===== config.mk =====
export PLATFORM = ihp-sg13g2
export DESIGN_NAME = fixed_point_comparator_s156
export DESIGN_NICKNAME = d
export VERILOG_FILES = /design/src/rtl/fxp_pkg.sv /design/src/rtl/fxp_cmp_comb.sv /design/src/rtl/fixed_point_comparator_s156.sv
export SDC_FILE = /design/constraint.sdc
export NUM_CORES = 1
export LEC_CHECK = 0
export BUFFER_PORTS_ARGS = -buffer_cell sg13g2_buf_4
export CORE_ASPECT_RATIO = 0.9
export CORE_MARGIN = 24
export CORE_UTILIZATION = 50
export CTS_BUF_LIST = sg13g2_buf_16
export CTS_CLUSTER_DIAMETER = 80
export CTS_CLUSTER_SIZE = 7
export DETAILED_ROUTE_END_ITERATION = 10
export MAX_ROUTING_LAYER = Metal4
export PLACE_DENSITY = 0.88
export SLEW_MARGIN = 40
export SYNTH_ARGS = -nofsm -noshare
export SYNTH_HDL_FRONTEND = slang
export SYNTH_SLANG_ARGS = --single-unit
export TNS_END_PERCENT = 1

===== constraint.sdc =====
create_clock -name clk -period 1.3 [get_ports clk]
set_clock_uncertainty 0.2 [all_clocks]
set_input_delay 0.065 -clock clk [delete_from_list [all_inputs] [get_ports clk]]
set_output_delay 0.065 -clock clk [all_outputs]
set_load 0.02 [all_outputs]

===== src/rtl/fxp_pkg.sv =====
// fxp_pkg: shared definitions for S1.5.6 sign-magnitude fixed-point values.
//   FXP_WIDTH    - total word width (sign + 5 integer + 6 fraction bits)
//   FXP_FRAC     - number of fraction bits
//   FXP_SIGN_BIT - index of the sign bit
//   fxp_t        - one S1.5.6 word
//   canon_zero   - maps -0 (sign set, zero magnitude) onto +0
package fxp_pkg;

   localparam int FXP_WIDTH    = 12;
   localparam int FXP_FRAC     = 6;
   localparam int FXP_SIGN_BIT = 11;

   typedef logic [FXP_WIDTH-1:0] fxp_t;

   // A zero magnitude is always returned as +0 so that -0 and +0 compare equal.
   function automatic fxp_t canon_zero(input fxp_t v);
      fxp_t r;
      if (v[FXP_SIGN_BIT-1:0] == {(FXP_SIGN_BIT){1'b0}}) begin
         r = {FXP_WIDTH{1'b0}};
      end else begin
         r = v;
      end
      return r;
   endfunction

endpackage


===== src/rtl/fxp_cmp_comb.sv =====
// fxp_cmp_comb: combinational sign-magnitude comparator.
// Operands must already be zero-canonicalised (no -0 on the inputs).
//   a, b   : operands, bit WIDTH-1 is the sign, the rest is magnitude
//   gt/lt/eq : a > b, a < b, a == b (exactly one is set)
//   max_v  : larger operand (a on equality)
//   min_v  : smaller operand (a on equality)
module fxp_cmp_comb #(
   parameter int WIDTH = 12
) (
   input  logic [WIDTH-1:0] a,
   input  logic [WIDTH-1:0] b,
   output logic             gt,
   output logic             lt,
   output logic             eq,
   output logic [WIDTH-1:0] max_v,
   output logic [WIDTH-1:0] min_v
);

   logic             sign_a_s;
   logic             sign_b_s;
   logic [WIDTH-2:0] mag_a_s;
   logic [WIDTH-2:0] mag_b_s;

   assign sign_a_s = a[WIDTH-1];
   assign sign_b_s = b[WIDTH-1];
   assign mag_a_s  = a[WIDTH-2:0];
   assign mag_b_s  = b[WIDTH-2:0];

   // Relational decode: sign decides first, then magnitude (reversed for negatives).
   always_comb begin
      gt = 1'b0;
      lt = 1'b0;
      eq = 1'b0;
      if (sign_a_s != sign_b_s) begin
         // Canonical inputs cannot both be zero here, so the positive one wins.
         gt = ~sign_a_s;
         lt = sign_a_s;
      end else if (mag_a_s == mag_b_s) begin
         eq = 1'b1;
      end else if (sign_a_s == 1'b0) begin
         gt = (mag_a_s > mag_b_s);
         lt = (mag_a_s < mag_b_s);
      end else begin
         gt = (mag_a_s < mag_b_s);
         lt = (mag_a_s > mag_b_s);
      end
   end

   // Operand select: a is reported as both max and min when the values are equal.
   always_comb begin
      max_v = a;
      min_v = b;
      if (lt) begin
         max_v = b;
         min_v = a;
      end else begin
         max_v = a;
         min_v = b;
      end
   end

endmodule


===== src/rtl/fixed_point_comparator_s156.sv =====
// fixed_point_comparator_s156: registered comparator for S1.5.6 sign-magnitude
// values, one cycle of latency, full throughput.
//   clk, rst   : clock, synchronous active-high reset
//   in_valid   : a/b valid this cycle
//   a, b       : operands (sign-magnitude)
//   out_valid  : result registers hold the compare of the last valid input
//   a_gt_b, a_lt_b, a_eq_b, a_gte_b, a_lte_b : relational flags
//   max_out, min_out : larger / smaller operand, with -0 reported as +0
// Flags and max/min hold their value while in_valid is low.
module fixed_point_comparator_s156
   import fxp_pkg::*;
#(
   parameter int WIDTH = FXP_WIDTH,
   parameter int FRAC  = FXP_FRAC
) (
   input  logic             clk,
   input  logic             rst,
   input  logic             in_valid,
   input  logic [WIDTH-1:0] a,
   input  logic [WIDTH-1:0] b,
   output logic             out_valid,
   output logic             a_gt_b,
   output logic             a_lt_b,
   output logic             a_eq_b,
   output logic             a_gte_b,
   output logic             a_lte_b,
   output logic [WIDTH-1:0] max_out,
   output logic [WIDTH-1:0] min_out
);

   // canon_zero works on the package word type, so the width must match it.
   if (WIDTH != FXP_WIDTH || FRAC >= WIDTH) begin : g_bad_params
      $error("fixed_point_comparator_s156: unsupported WIDTH/FRAC");
   end

   logic [WIDTH-1:0] a_c_s;
   logic [WIDTH-1:0] b_c_s;
   logic             gt_s;
   logic             lt_s;
   logic             eq_s;
   logic [WIDTH-1:0] max_s;
   logic [WIDTH-1:0] min_s;

   logic             out_valid_r;
   logic             gt_r;
   logic             lt_r;
   logic             eq_r;
   logic             gte_r;
   logic             lte_r;
   logic [WIDTH-1:0] max_r;
   logic [WIDTH-1:0] min_r;

   assign a_c_s = canon_zero(a);
   assign b_c_s = canon_zero(b);

   fxp_cmp_comb #(
      .WIDTH (WIDTH)
   ) u_cmp (
      .a     (a_c_s),
      .b     (b_c_s),
      .gt    (gt_s),
      .lt    (lt_s),
      .eq    (eq_s),
      .max_v (max_s),
      .min_v (min_s)
   );

   // Result registers: capture on valid input, hold otherwise, clear on reset.
   always_ff @(posedge clk) begin
      if (rst) begin
         out_valid_r <= 1'b0;
         gt_r        <= 1'b0;
         lt_r        <= 1'b0;
         eq_r        <= 1'b0;
         gte_r       <= 1'b0;
         lte_r       <= 1'b0;
         max_r       <= {WIDTH{1'b0}};
         min_r       <= {WIDTH{1'b0}};
      end else if (in_valid) begin
         out_valid_r <= 1'b1;
         gt_r        <= gt_s;
         lt_r        <= lt_s;
         eq_r        <= eq_s;
         gte_r       <= gt_s | eq_s;
         lte_r       <= lt_s | eq_s;
         max_r       <= max_s;
         min_r       <= min_s;
      end else begin
         out_valid_r <= 1'b0;
      end
   end

   assign out_valid = out_valid_r;
   assign a_gt_b    = gt_r;
   assign a_lt_b    = lt_r;
   assign a_eq_b    = eq_r;
   assign a_gte_b   = gte_r;
   assign a_lte_b   = lte_r;
   assign max_out   = max_r;
   assign min_out   = min_r;

endmodule


Yosys cells after proc, flatten, opt, wreduce, memory -nomap -nowiden
Cells that the tools add are included.
{"block": "op_classes", "n_lt_le_gt_ge": 2, "eq_ne": 2, "muxes": 13, "bitwise_logic": 3, "reduce_logical": 2}
{"cell": "12-bit 2-to-1 mux", "n": 4}
{"cell": "11-bit zero test", "n": 2}
{"cell": "11-bit equality test", "n": 1}
{"cell": "11-bit greater-than comparator", "n": 1}
{"cell": "11-bit < comparator", "n": 1}
{"cell": "1-bit 2-to-1 mux", "n": 9}
{"cell": "1-bit OR", "n": 2}
{"cell": "1-bit inequality test", "n": 1}
{"cell": "1-bit NOT", "n": 1}
{"block": "word_totals", "regBits": 30, "inputBits": 27, "out_inout_bits": 30, "wordCells": 30}

Depth between registers and ports, before layout
Gate-level depths: netlist (run 1).
{"block": "depth", "ltp_word": 7, "depth_mapped": 10, "ltp_nobuf": 7}

By module
Synthesis (run 1) repeated with hierarchy kept, for this count alone.
{"block": "unflattened", "hier_cells": 230, "area_unflattened_um2": 3897.3}
{"mod": "fixed_point_comparator_s156", "instances": 1, "cells_each": 139, "area_per_inst_um2": 2727.0, "seq_area_each_um2": 1469.7}
{"mod": "fxp_cmp_comb", "instances": 1, "cells_each": 91, "area_per_inst_um2": 1170.3, "seq_area_each_um2": 0.0}

Worst setup path before layout (run 1)
No wires, ideal clock.
{"block": "synth_path", "kind": "input to register", "from": "input port b[6]", "to": "register max_r[0] (netlist: max_out[0])", "setup_ns": 0.125, "arrival_ns": 1.094, "t_required_ns": 0.975, "slack_ns": -0.118, "stages": 8, "n_path_buf": 1, "path_cell_list": "nor2b_1 or4_1 a21o_1 o21ai_1 mux2_2 buf_2 o21ai_1 a21oi_1"}
{"block": "synth_between", "elab_chain_len": 7, "elab_cells_between_ends": 10, "classes_between": "2 x order compare; 2 x eq/ne; 5 x mux; 1 x reduce/logical"}
{"item": "start: declaration", "line_no": "fixed_point_comparator_s156.sv:20", "text": "input logic [WIDTH-1:0] b,"}
{"item": "11-bit zero test", "line_no": "fxp_pkg.sv:18", "text": "if (v[FXP_SIGN_BIT-1:0] == {(FXP_SIGN_BIT){1'b0}}) begin"}
{"item": "12-bit 2-to-1 mux *", "line_no": "fxp_pkg.sv:18"}
{"item": "11-bit < comparator / 11-bit greater-than comparator (equally long branches)", "line_no": "fxp_cmp_comb.sv:42, fxp_cmp_comb.sv:45"}
{"item": "1-bit 2-to-1 mux", "line_no": "fxp_cmp_comb.sv:40", "text": "end else if (sign_a_s == 1'b0) begin"}
{"item": "1-bit 2-to-1 mux", "line_no": "fxp_cmp_comb.sv:38", "text": "end else if (mag_a_s == mag_b_s) begin"}
{"item": "1-bit 2-to-1 mux", "line_no": "fxp_cmp_comb.sv:34", "text": "if (sign_a_s != sign_b_s) begin"}
{"item": "12-bit 2-to-1 mux *", "line_no": "fxp_cmp_comb.sv:53", "text": "if (lt) begin"}
{"item": "end signal: assignment", "line_no": "fixed_point_comparator_s156.sv:77", "text": "max_r <= {WIDTH{1'b0}};"}
{"item": "end signal: assignment", "line_no": "fixed_point_comparator_s156.sv:86", "text": "max_r <= max_s;"}
{"item": "end: declaration", "line_no": "fixed_point_comparator_s156.sv:50", "text": "logic [WIDTH-1:0] max_r;"}
Every way passes the cells marked *; elsewhere a longest branch is shown, timed or not.
A chain may end at the register's enable or synchronous reset.

Worst setup path in the final report (run 1)
{"block": "layout_path", "from": "input port b[7]", "to": "register min_r[6] (netlist: min_out[6])"}
{"block": "layout_between", "elab_chain_len": 7, "elab_cells_between_ends": 10, "classes_between": "2 x order compare; 2 x eq/ne; 5 x mux; 1 x reduce/logical"}
{"item": "11-bit zero test", "line_no": "fxp_pkg.sv:18"}
{"item": "12-bit 2-to-1 mux *", "line_no": "fxp_pkg.sv:18"}
{"item": "11-bit < comparator / 11-bit greater-than comparator (equally long branches)", "line_no": "fxp_cmp_comb.sv:42, fxp_cmp_comb.sv:45"}
{"item": "1-bit 2-to-1 mux", "line_no": "fxp_cmp_comb.sv:40"}
{"item": "1-bit 2-to-1 mux", "line_no": "fxp_cmp_comb.sv:38"}
{"item": "1-bit 2-to-1 mux", "line_no": "fxp_cmp_comb.sv:34"}
{"item": "12-bit 2-to-1 mux *", "line_no": "fxp_cmp_comb.sv:53"}
{"item": "end signal: assignment", "line_no": "fixed_point_comparator_s156.sv:78", "text": "min_r <= {WIDTH{1'b0}};"}
{"item": "end signal: assignment", "line_no": "fixed_point_comparator_s156.sv:87", "text": "min_r <= min_s;"}
{"item": "end: declaration", "line_no": "fixed_point_comparator_s156.sv:51", "text": "logic [WIDTH-1:0] min_r;"}
Marked as above.

==> metrics.yaml, run 1 <==
outcome:
  outcome: "complete, but fails checks"
  violations: "negative setup slack"
worst_setup_path:
  crit_required_ns: 1.13
  cpMostUsedCell: "o21ai_1"
  max_stage_delay_ns: 0.26
  path_cells: "buf_4, nor2b_1, or4_1, a21o_1, o21ai_1, mux2_2, buf_1, buf_2, o21ai_1, a21oi_1"
  r2r_cells: 2
  slowest_stage: "mux2_2"
  cp.arrival_ns: 1.44
  worstPathMaxFanout: 5
  critPathLaunchType: "primary input"
  path_class: "in2reg"
  critPathCaptureType: "flop"
die:
  n_tap_cell: 0
  die_w_um: 141
  io_pins: 57
  row_count: 21
  initial_core_util_pct: 52.6
  fp.dieArea_sq_um: 18500
  die_h_um: 131
  core_area_sq_um: 7350
drt:
  first_iter_violations: 284
  num_vias: 3138
  ant_nets: 0
  wl_per_cell_um: 32.6
  first_pass_iters: 4
  wl_um: 15000
  drc: 0
  via_per_inst: 6.85
finish:
  final_area_sq_um: 6380
  n_antenna_cell: 0
  fillers: 231
  nNetsFinal: 485
  final_cell_mix: "73 x buf_1, 57 x buf_4, 43 x o21ai_1"
  drive_gt1_share_pct: 30.6
  area_growth_syn_to_layout_pct: 64.9
  final_common_cell: "buf_1"
timing:
  hold_viol_final: 0
  fin_crit_ns: 1.61
  drv_fanout: 0
  max_slew_margin_pct: 90.2
  max_slew.worst_pin.slew_ns: 0.245
  finalWorstSetupSlack_ns: -0.314
  setup-violations-final: 27
  rsz0062_at_grt: "yes"
  finalCritPeriodShare_pct: 124
  finalSetupTns_ns: -6.35
  final_max_slew_viol_count: 0
  fmax_mhz: 619
synthesis:
  synth_xor_xnor_area_share_pct: 0.750
  synth_mux_area_share_pct: 1.03
  yosysUniqueCellTypes: 33
  synth_compound_area_share_pct: 20.7
  synthesis.area_sq_um: 3870
  synth-seq-area-share_pct: 38.0
  avgSynthCellArea_sq_um: 14.1
  synthSimpleGateAreaFrac_pct: 32.2
  syn_inst: 275
  synth_seq_cells: 30
  synth_comb_area_leader: "simple AND/OR/NAND/NOR gates"
  synth_warnings: 1
worst_hold_path:
  min-delay-path-class: "in2reg"
  min_path_cells: 4
grt:
  grt_max_degree: 9
  antenna_found_initial: 0
  grt_overflow: 0
  grt_pass1_vias: 2742
  grt.total_usage_pct: 12.5
  grt_pass1_wl_um: 18500
clocking:
  cts_tree: "built"
  root_buffer: "buf_16"
  clk_pin_slew_ns: 0.02
  clock_path_buffers: 2
  insertion_delay_ns: 0.16
  cts_sinks: 30
  cts_max_level: 3
  cts_made_buffers: 9
pwr:
  switching_power_w: 0.000814
  cellLeakagePower_nw: 130
  p_comb_share_pct: 21.2
  power.density_nw_per_um2: 548
  vdd_drop_max_mv: 7.99
  power.share.switching_pct: 23.3
  seqPwrFrac_pct: 39.2
  total_power_w: 0.00350
  p_int_w: 0.00269
  clockPowerShare_pct: 39.6
place:
  dpl.hpwl_um: 8220
  place_area_sq_um: 5370
  gp_congestion: 0.663
  port_buffers: 56
job:
  max_cap_viol_count: 0
-- synth_stat cells --
cell / number / area share [%]
o21ai_1: 43 / 10
a21oi_1: 34 / 8.0
dfrbpq_1: 30 / 38
nor2_1: 24 / 4.5
nor3_1: 17 / 4.0
inv_1: 16 / 2.3
nand2b_1: 15 / 3.5
nor2b_1: 13 / 3.0
nand2_1: 12 / 2.3
buf_1: 10 / 1.9
nor4_2: 9 / 5.1
nor3_2: 8 / 3.4
nor4_1: 8 / 2.3
a21o_1: 4 / 1.3
nand3_1: 4 / 0.94
buf_2: 3 / 0.70
buf_4: 3 / 1.1
a221oi_1: 2 / 0.75
a22oi_1: 2 / 0.56
and2_1: 2 / 0.47
buf_8: 2 / 1.2
mux2_2: 2 / 1.0
or2_1: 2 / 0.47
and3_1: 1 / 0.33
and4_1: 1 / 0.38
nand2b_2: 1 / 0.38
nand4_1: 1 / 0.28
nor2_2: 1 / 0.28
or3_1: 1 / 0.33
or4_1: 1 / 0.38
tiehi: 1 / 0.19
xnor2_1: 1 / 0.38
xor2_1: 1 / 0.38
-- final timing paths --
kind | from | end | slack, ns
setup reg to reg | min_out[9]$_SDFFE_PP0P_ | min_out[9]$_SDFFE_PP0P_ | 0.50
hold reg to reg | max_out[11]$_SDFFE_PP0P_ | max_out[11]$_SDFFE_PP0P_ | 0.12
hold / removal | b[0] | min_out[0]$_SDFFE_PP0P_ | 0.05
setup / recovery | b[7] | min_out[6]$_SDFFE_PP0P_ | -0.31
-- cell type report --
type | instances | area, sq um | area share, %
Multi-Input combinational cell | 210 | 2320 | 36.3
Clock buffer | 9 | 408 | 6.40
Clock inverter | 2 | 10.9 | 0.171
Sequential cell | 30 | 1470 | 23.0
Inverter | 16 | 87.1 | 1.36
Tie cell | 30 | 218 | 3.41
Timing Repair Buffer | 161 | 1870 | 29.3
-- power by group through the flow --
stage / sequential, W / combinational (W) / clock (W)
after floorplan: 0.00141 / 0.000279 / 0
after global placement: 0.00137 / 0.000563 / 0
after detailed placement: 0.00137 / 0.000575 / 0
after CTS: 0.00137 / 0.000624 / 0.00138
after global routing: 0.00138 / 0.000778 / 0.00143
final: 0.00137 / 0.000742 / 0.00139
-- state kept, by name, indices dropped and copies added, names as in the netlist --
signal	cells
max_out	12
a_eq_b	1
a_gt_b	1
a_lt_b	1
out_valid	1
min_out	12
a_lte_b	1
a_gte_b	1
-- layer usage --
layer   global-route usage [%]  part of all wire (%)  up-vias  wire length, um
Metal5                       -                     0        -                0
Metal4                    1.91                    17        0             2590
Metal3                    12.5                    37      379             5510
Metal2                    23.0                    46     1426             6850
Metal1                       -                     -     1333                -
-- critical path, delay by kind of cell --
| kind | cells | cell delay, ns |
|---|---|---|
| mux | 1 | 0.26 |
| buf+inv | 3 | 0.27 |
| compound gates | 4 | 0.54 |
| simple gates | 2 | 0.30 |
-- logic make-up after synthesis --
group                     count (synthesis)
and+or+nand+nor                         121
other                                     1
AOI/OAI and AO/OA                        85
buffers and inverters                    34
muxes                                     2
xor gates and xnor gates                  2
DFF                                      30
-- per-stage QoR --
step           setup WS (ns)  hold slack, ns  util [%]  instances
2_1_floorplan         -0.105         -0.0823         -        304
3_3_place_gp          -0.266          0.0192      73.1        424
3_5_place_dp          -0.341          0.0231      73.1        424
4_1_cts               -0.107         0.00821      83.2        452
5_1_grt               -0.344          0.0690      86.8        458
6_report              -0.314          0.0454      86.8        458
-- what timing repair did --
item,in CTS,in global routing
setup endpoints to repair,26,27
endpoints found under the hold margin,17,0
hold buffers,13,0
resized for setup,11,37
setup buffers,4,6
pin swaps,16,32
(Power assumes the default switching activity.)
==> inputs of run 2 (changes only) <==
Settings changed: CORE_UTILIZATION 50 to 59, CTS_BUF_LIST sg13g2_buf_16 to unset, PLACE_DENSITY 0.88 to 0.95, SLEW_MARGIN 40 to 0.
Clock period 1.3 ns to 2.1 ns, I/O delays scaled along.
==> run 2 against run 1 <==
- routed wire length shrank 32%
- the run now ends clean
- cell count is 14% lower
- clock power shrank 79%
- largest power group is now sequential cells
- non-clock buffer count shrank 64
- via count is 22% lower
- register-to-register slack better by 0.58 ns
- cell area down 17%
- core utilization up 0.24 points
- clock-buffer cell count unchanged
- sequential share of layout area rose by 4.6 points
- die area down 10%
==> metrics.yaml, run 2 (same netlist as run 1, synthesis figures left out) <==
die:
  row_count: 19  # was 21
  die_w_um: 133  # was 141 um
  die_h_um: 125  # was 131 um
  n_tap_cell: 0  # unchanged
  core_area_sq_um: 6100  # was 7350 sq um
  io_pins: 57  # unchanged
  initial_core_util_pct: 63.4  # was 52.6%
  fp.dieArea_sq_um: 16600  # was 18500 sq um
place:
  dpl.hpwl_um: 7660  # was 8220 um
  port_buffers: 56  # unchanged
  dp_slack_ns: 0.255  # was -0.341 ns
  gp_congestion: 0.635  # was 0.663
  place_area_sq_um: 4860  # was 5370 sq um
worst_setup_path:
  critPathLaunchType: "primary input"  # unchanged
  cp.arrival_ns: 1.98  # was 1.44 ns
  crit_end: "a_lt_b$_SDFFE_PP0P_"  # was min_out[6]$_SDFFE_PP0P_
  r2r_setup_slack_ns: 1.08  # was 0.50 ns
  r2r_start: "a_lt_b$_SDFFE_PP0P_"  # was min_out[9]$_SDFFE_PP0P_
  crit_required_ns: 2.00  # was 1.13 ns
  critPathCaptureType: "flop"  # unchanged
  crit_start: "b[6]"  # was b[7]
  r2r_cells: 3  # was 2
  path_class: "in2reg"  # unchanged
  reg2reg_to: "a_lt_b$_SDFFE_PP0P_"  # was min_out[9]$_SDFFE_PP0P_
  worstPathMaxFanout: 7  # was 5
worst_hold_path:
  hold_start: "a[11]"  # was b[0]
  min-delay-path-class: "in2reg"  # unchanged
finish:
  n_antenna_cell: 0  # unchanged
  drive_gt1_share_pct: 22.6  # was 30.6%
  final_cell_mix: "65 x buf_4, 43 x o21ai_1, 34 x a21oi_1"  # was 73 x buf_1, 57 x buf_4, 43 x o21ai_1
  final_common_cell: "buf_4"  # was buf_1
  final_area_sq_um: 5310  # was 6380 sq um
  nNetsFinal: 421  # was 485
  area_growth_syn_to_layout_pct: 37.2  # was 64.9%
  post-route-util_pct: 87.0  # was 86.8%
clocking:
  cts_max_level: 3  # unchanged
  insertion_delay_ns: 0.22  # was 0.16 ns
  clk_pin_slew_ns: 0.03  # was 0.02 ns
  cts_tree: "built"  # unchanged
  cts_sinks: 30  # unchanged
  root_buffer: "buf_4"  # was buf_16
  clock_path_buffers: 2  # unchanged
  cts_made_buffers: 9  # unchanged
pwr:
  power.share.switching_pct: 23.1  # was 23.3%
  seqPwrFrac_pct: 56.8  # was 39.2%
  switching_power_w: 0.000342  # was 0.000814 W
  clockPowerShare_pct: 19.9  # was 39.6%
  power.density_nw_per_um2: 280  # was 548 nW/um^2
  p_int_w: 0.00114  # was 0.00269 W
  p_comb_share_pct: 23.4  # was 21.2%
  vdd_drop_max_mv: 3.14  # was 7.99 mV
  total_power_w: 0.00148  # was 0.00350 W
  cellLeakagePower_nw: 95.6  # was 130 nW
drt:
  wl_per_cell_um: 25.6  # was 32.6 um
  ant_nets: 0  # unchanged
  drc: 0  # unchanged
  first_iter_violations: 216  # was 284
  first_pass_iters: 4  # unchanged
  via_per_inst: 6.23  # was 6.85
  wl_um: 10100  # was 15000 um
  num_vias: 2454  # was 3138
grt:
  grt_pass1_wl_um: 15700  # was 18500 um
  grt_pass1_vias: 2413  # was 2742
  antenna_found_initial: 0  # unchanged
  grt.total_usage_pct: 11.6  # was 12.5%
  grt_max_degree: 9  # unchanged
  grt_overflow: 0  # unchanged
timing:
  fin_crit_ns: 2.07
  rsz0062_at_grt: "yes"  # unchanged
  max_slew_margin_pct: 90.0  # was 90.2%
  final_max_slew_viol_count: 0  # unchanged
  setup-violations-final: 0  # was 27
  max_slew.worst_pin.slew_ns: 0.250  # was 0.245 ns
  hold_viol_final: 0  # unchanged
  fmax_mhz: 482
  finalWorstSetupSlack_ns: 0.0263  # was -0.314 ns
  drv_fanout: 0  # unchanged
  finalCritPeriodShare_pct: 98.7
job:
  max_cap_viol_count: 0  # unchanged
outcome:
  outcome: "finished, final reports clean"  # was complete, but fails checks
==> run 2: power groups by stage <==
stage	clock, W	combinational (W)	sequential (W)
6_report	0.000295	0.000347	0.000843
5_1_grt	0.000326	0.000375	0.000846
4_1_cts	0.000299	0.000337	0.000843
3_5_place_dp	0	0.000314	0.000851
3_3_place_gp	0	0.000307	0.000849
2_1_floorplan	0	0.000167	0.000872
==> run 2: metal layers <==
| metal | global-route usage (%) | vias to the layer above | routed length (um) |
|---|---|---|---|
| Metal4 | 0.550 | 0 | 760 |
| Metal2 | 21.9 | 1111 | 5190 |
| Metal5 | - | - | 0 |
| Metal3 | 12.2 | 146 | 4150 |
| Metal1 | - | 1197 | - |
==> run 2: stage by stage <==
stage / hold slack, ns / cells / TNS, ns
6_report: 0.0171 / 394 / 0
5_1_grt: 0.0295 / 394 / -0.0742
4_1_cts: 0.00494 / 392 / 0
3_5_place_dp: 0.0617 / 364 / 0
3_3_place_gp: 0.0574 / 364 / 0
2_1_floorplan: -0.0423 / 304 / 0
==> run 2: worst min path at each step <==
| stage | depth (start not counted) | slack, ns | end |
|---|---|---|---|
| after floorplan | 1 | -0.04 | a_eq_b$_SDFFE_PP0P_ |
| after global placement | 2 | 0.06 | a_eq_b$_SDFFE_PP0P_ |
| after detailed placement | 2 | 0.06 | a_lt_b$_SDFFE_PP0P_ |
| after CTS | 5 | 0.005 | max_out[11]$_SDFFE_PP0P_ |
| after global routing | 5 | 0.03 | max_out[11]$_SDFFE_PP0P_ |
| final | 5 | 0.02 | max_out[11]$_SDFFE_PP0P_ |
==> run 2: worst max-delay path, cell delays in order <==
cell and delay (ns):
dlygate4sd3_1 0.36, buf_4 0.09, nor2b_1 0.09, or4_1 0.22
a21o_1 0.12, o21ai_1 0.18, mux2_2 0.28, nand3_1 0.08
a21oi_1 0.06, dlygate4sd3_1 0.39
==> run 2: timing repair <==
action	CTS	global route
resized for setup	0	2
setup buffers	0	2
endpoints found under the hold margin	22	0
setup endpoints to repair	0	13
hold buffers	17	0
==> run 2: final cells by class <==
| cell class | instances | area [sq um] |
|---|---|---|
| multi-input combinational | 210 | 2130 |
| sequential | 30 | 1470 |
| timing repair buffer | 97 | 1270 |
| fill | 215 | 791 |
| tie | 30 | 218 |
| clock buffer | 9 | 131 |
| inverter | 16 | 87.1 |
| clock inverter | 2 | 10.9 |
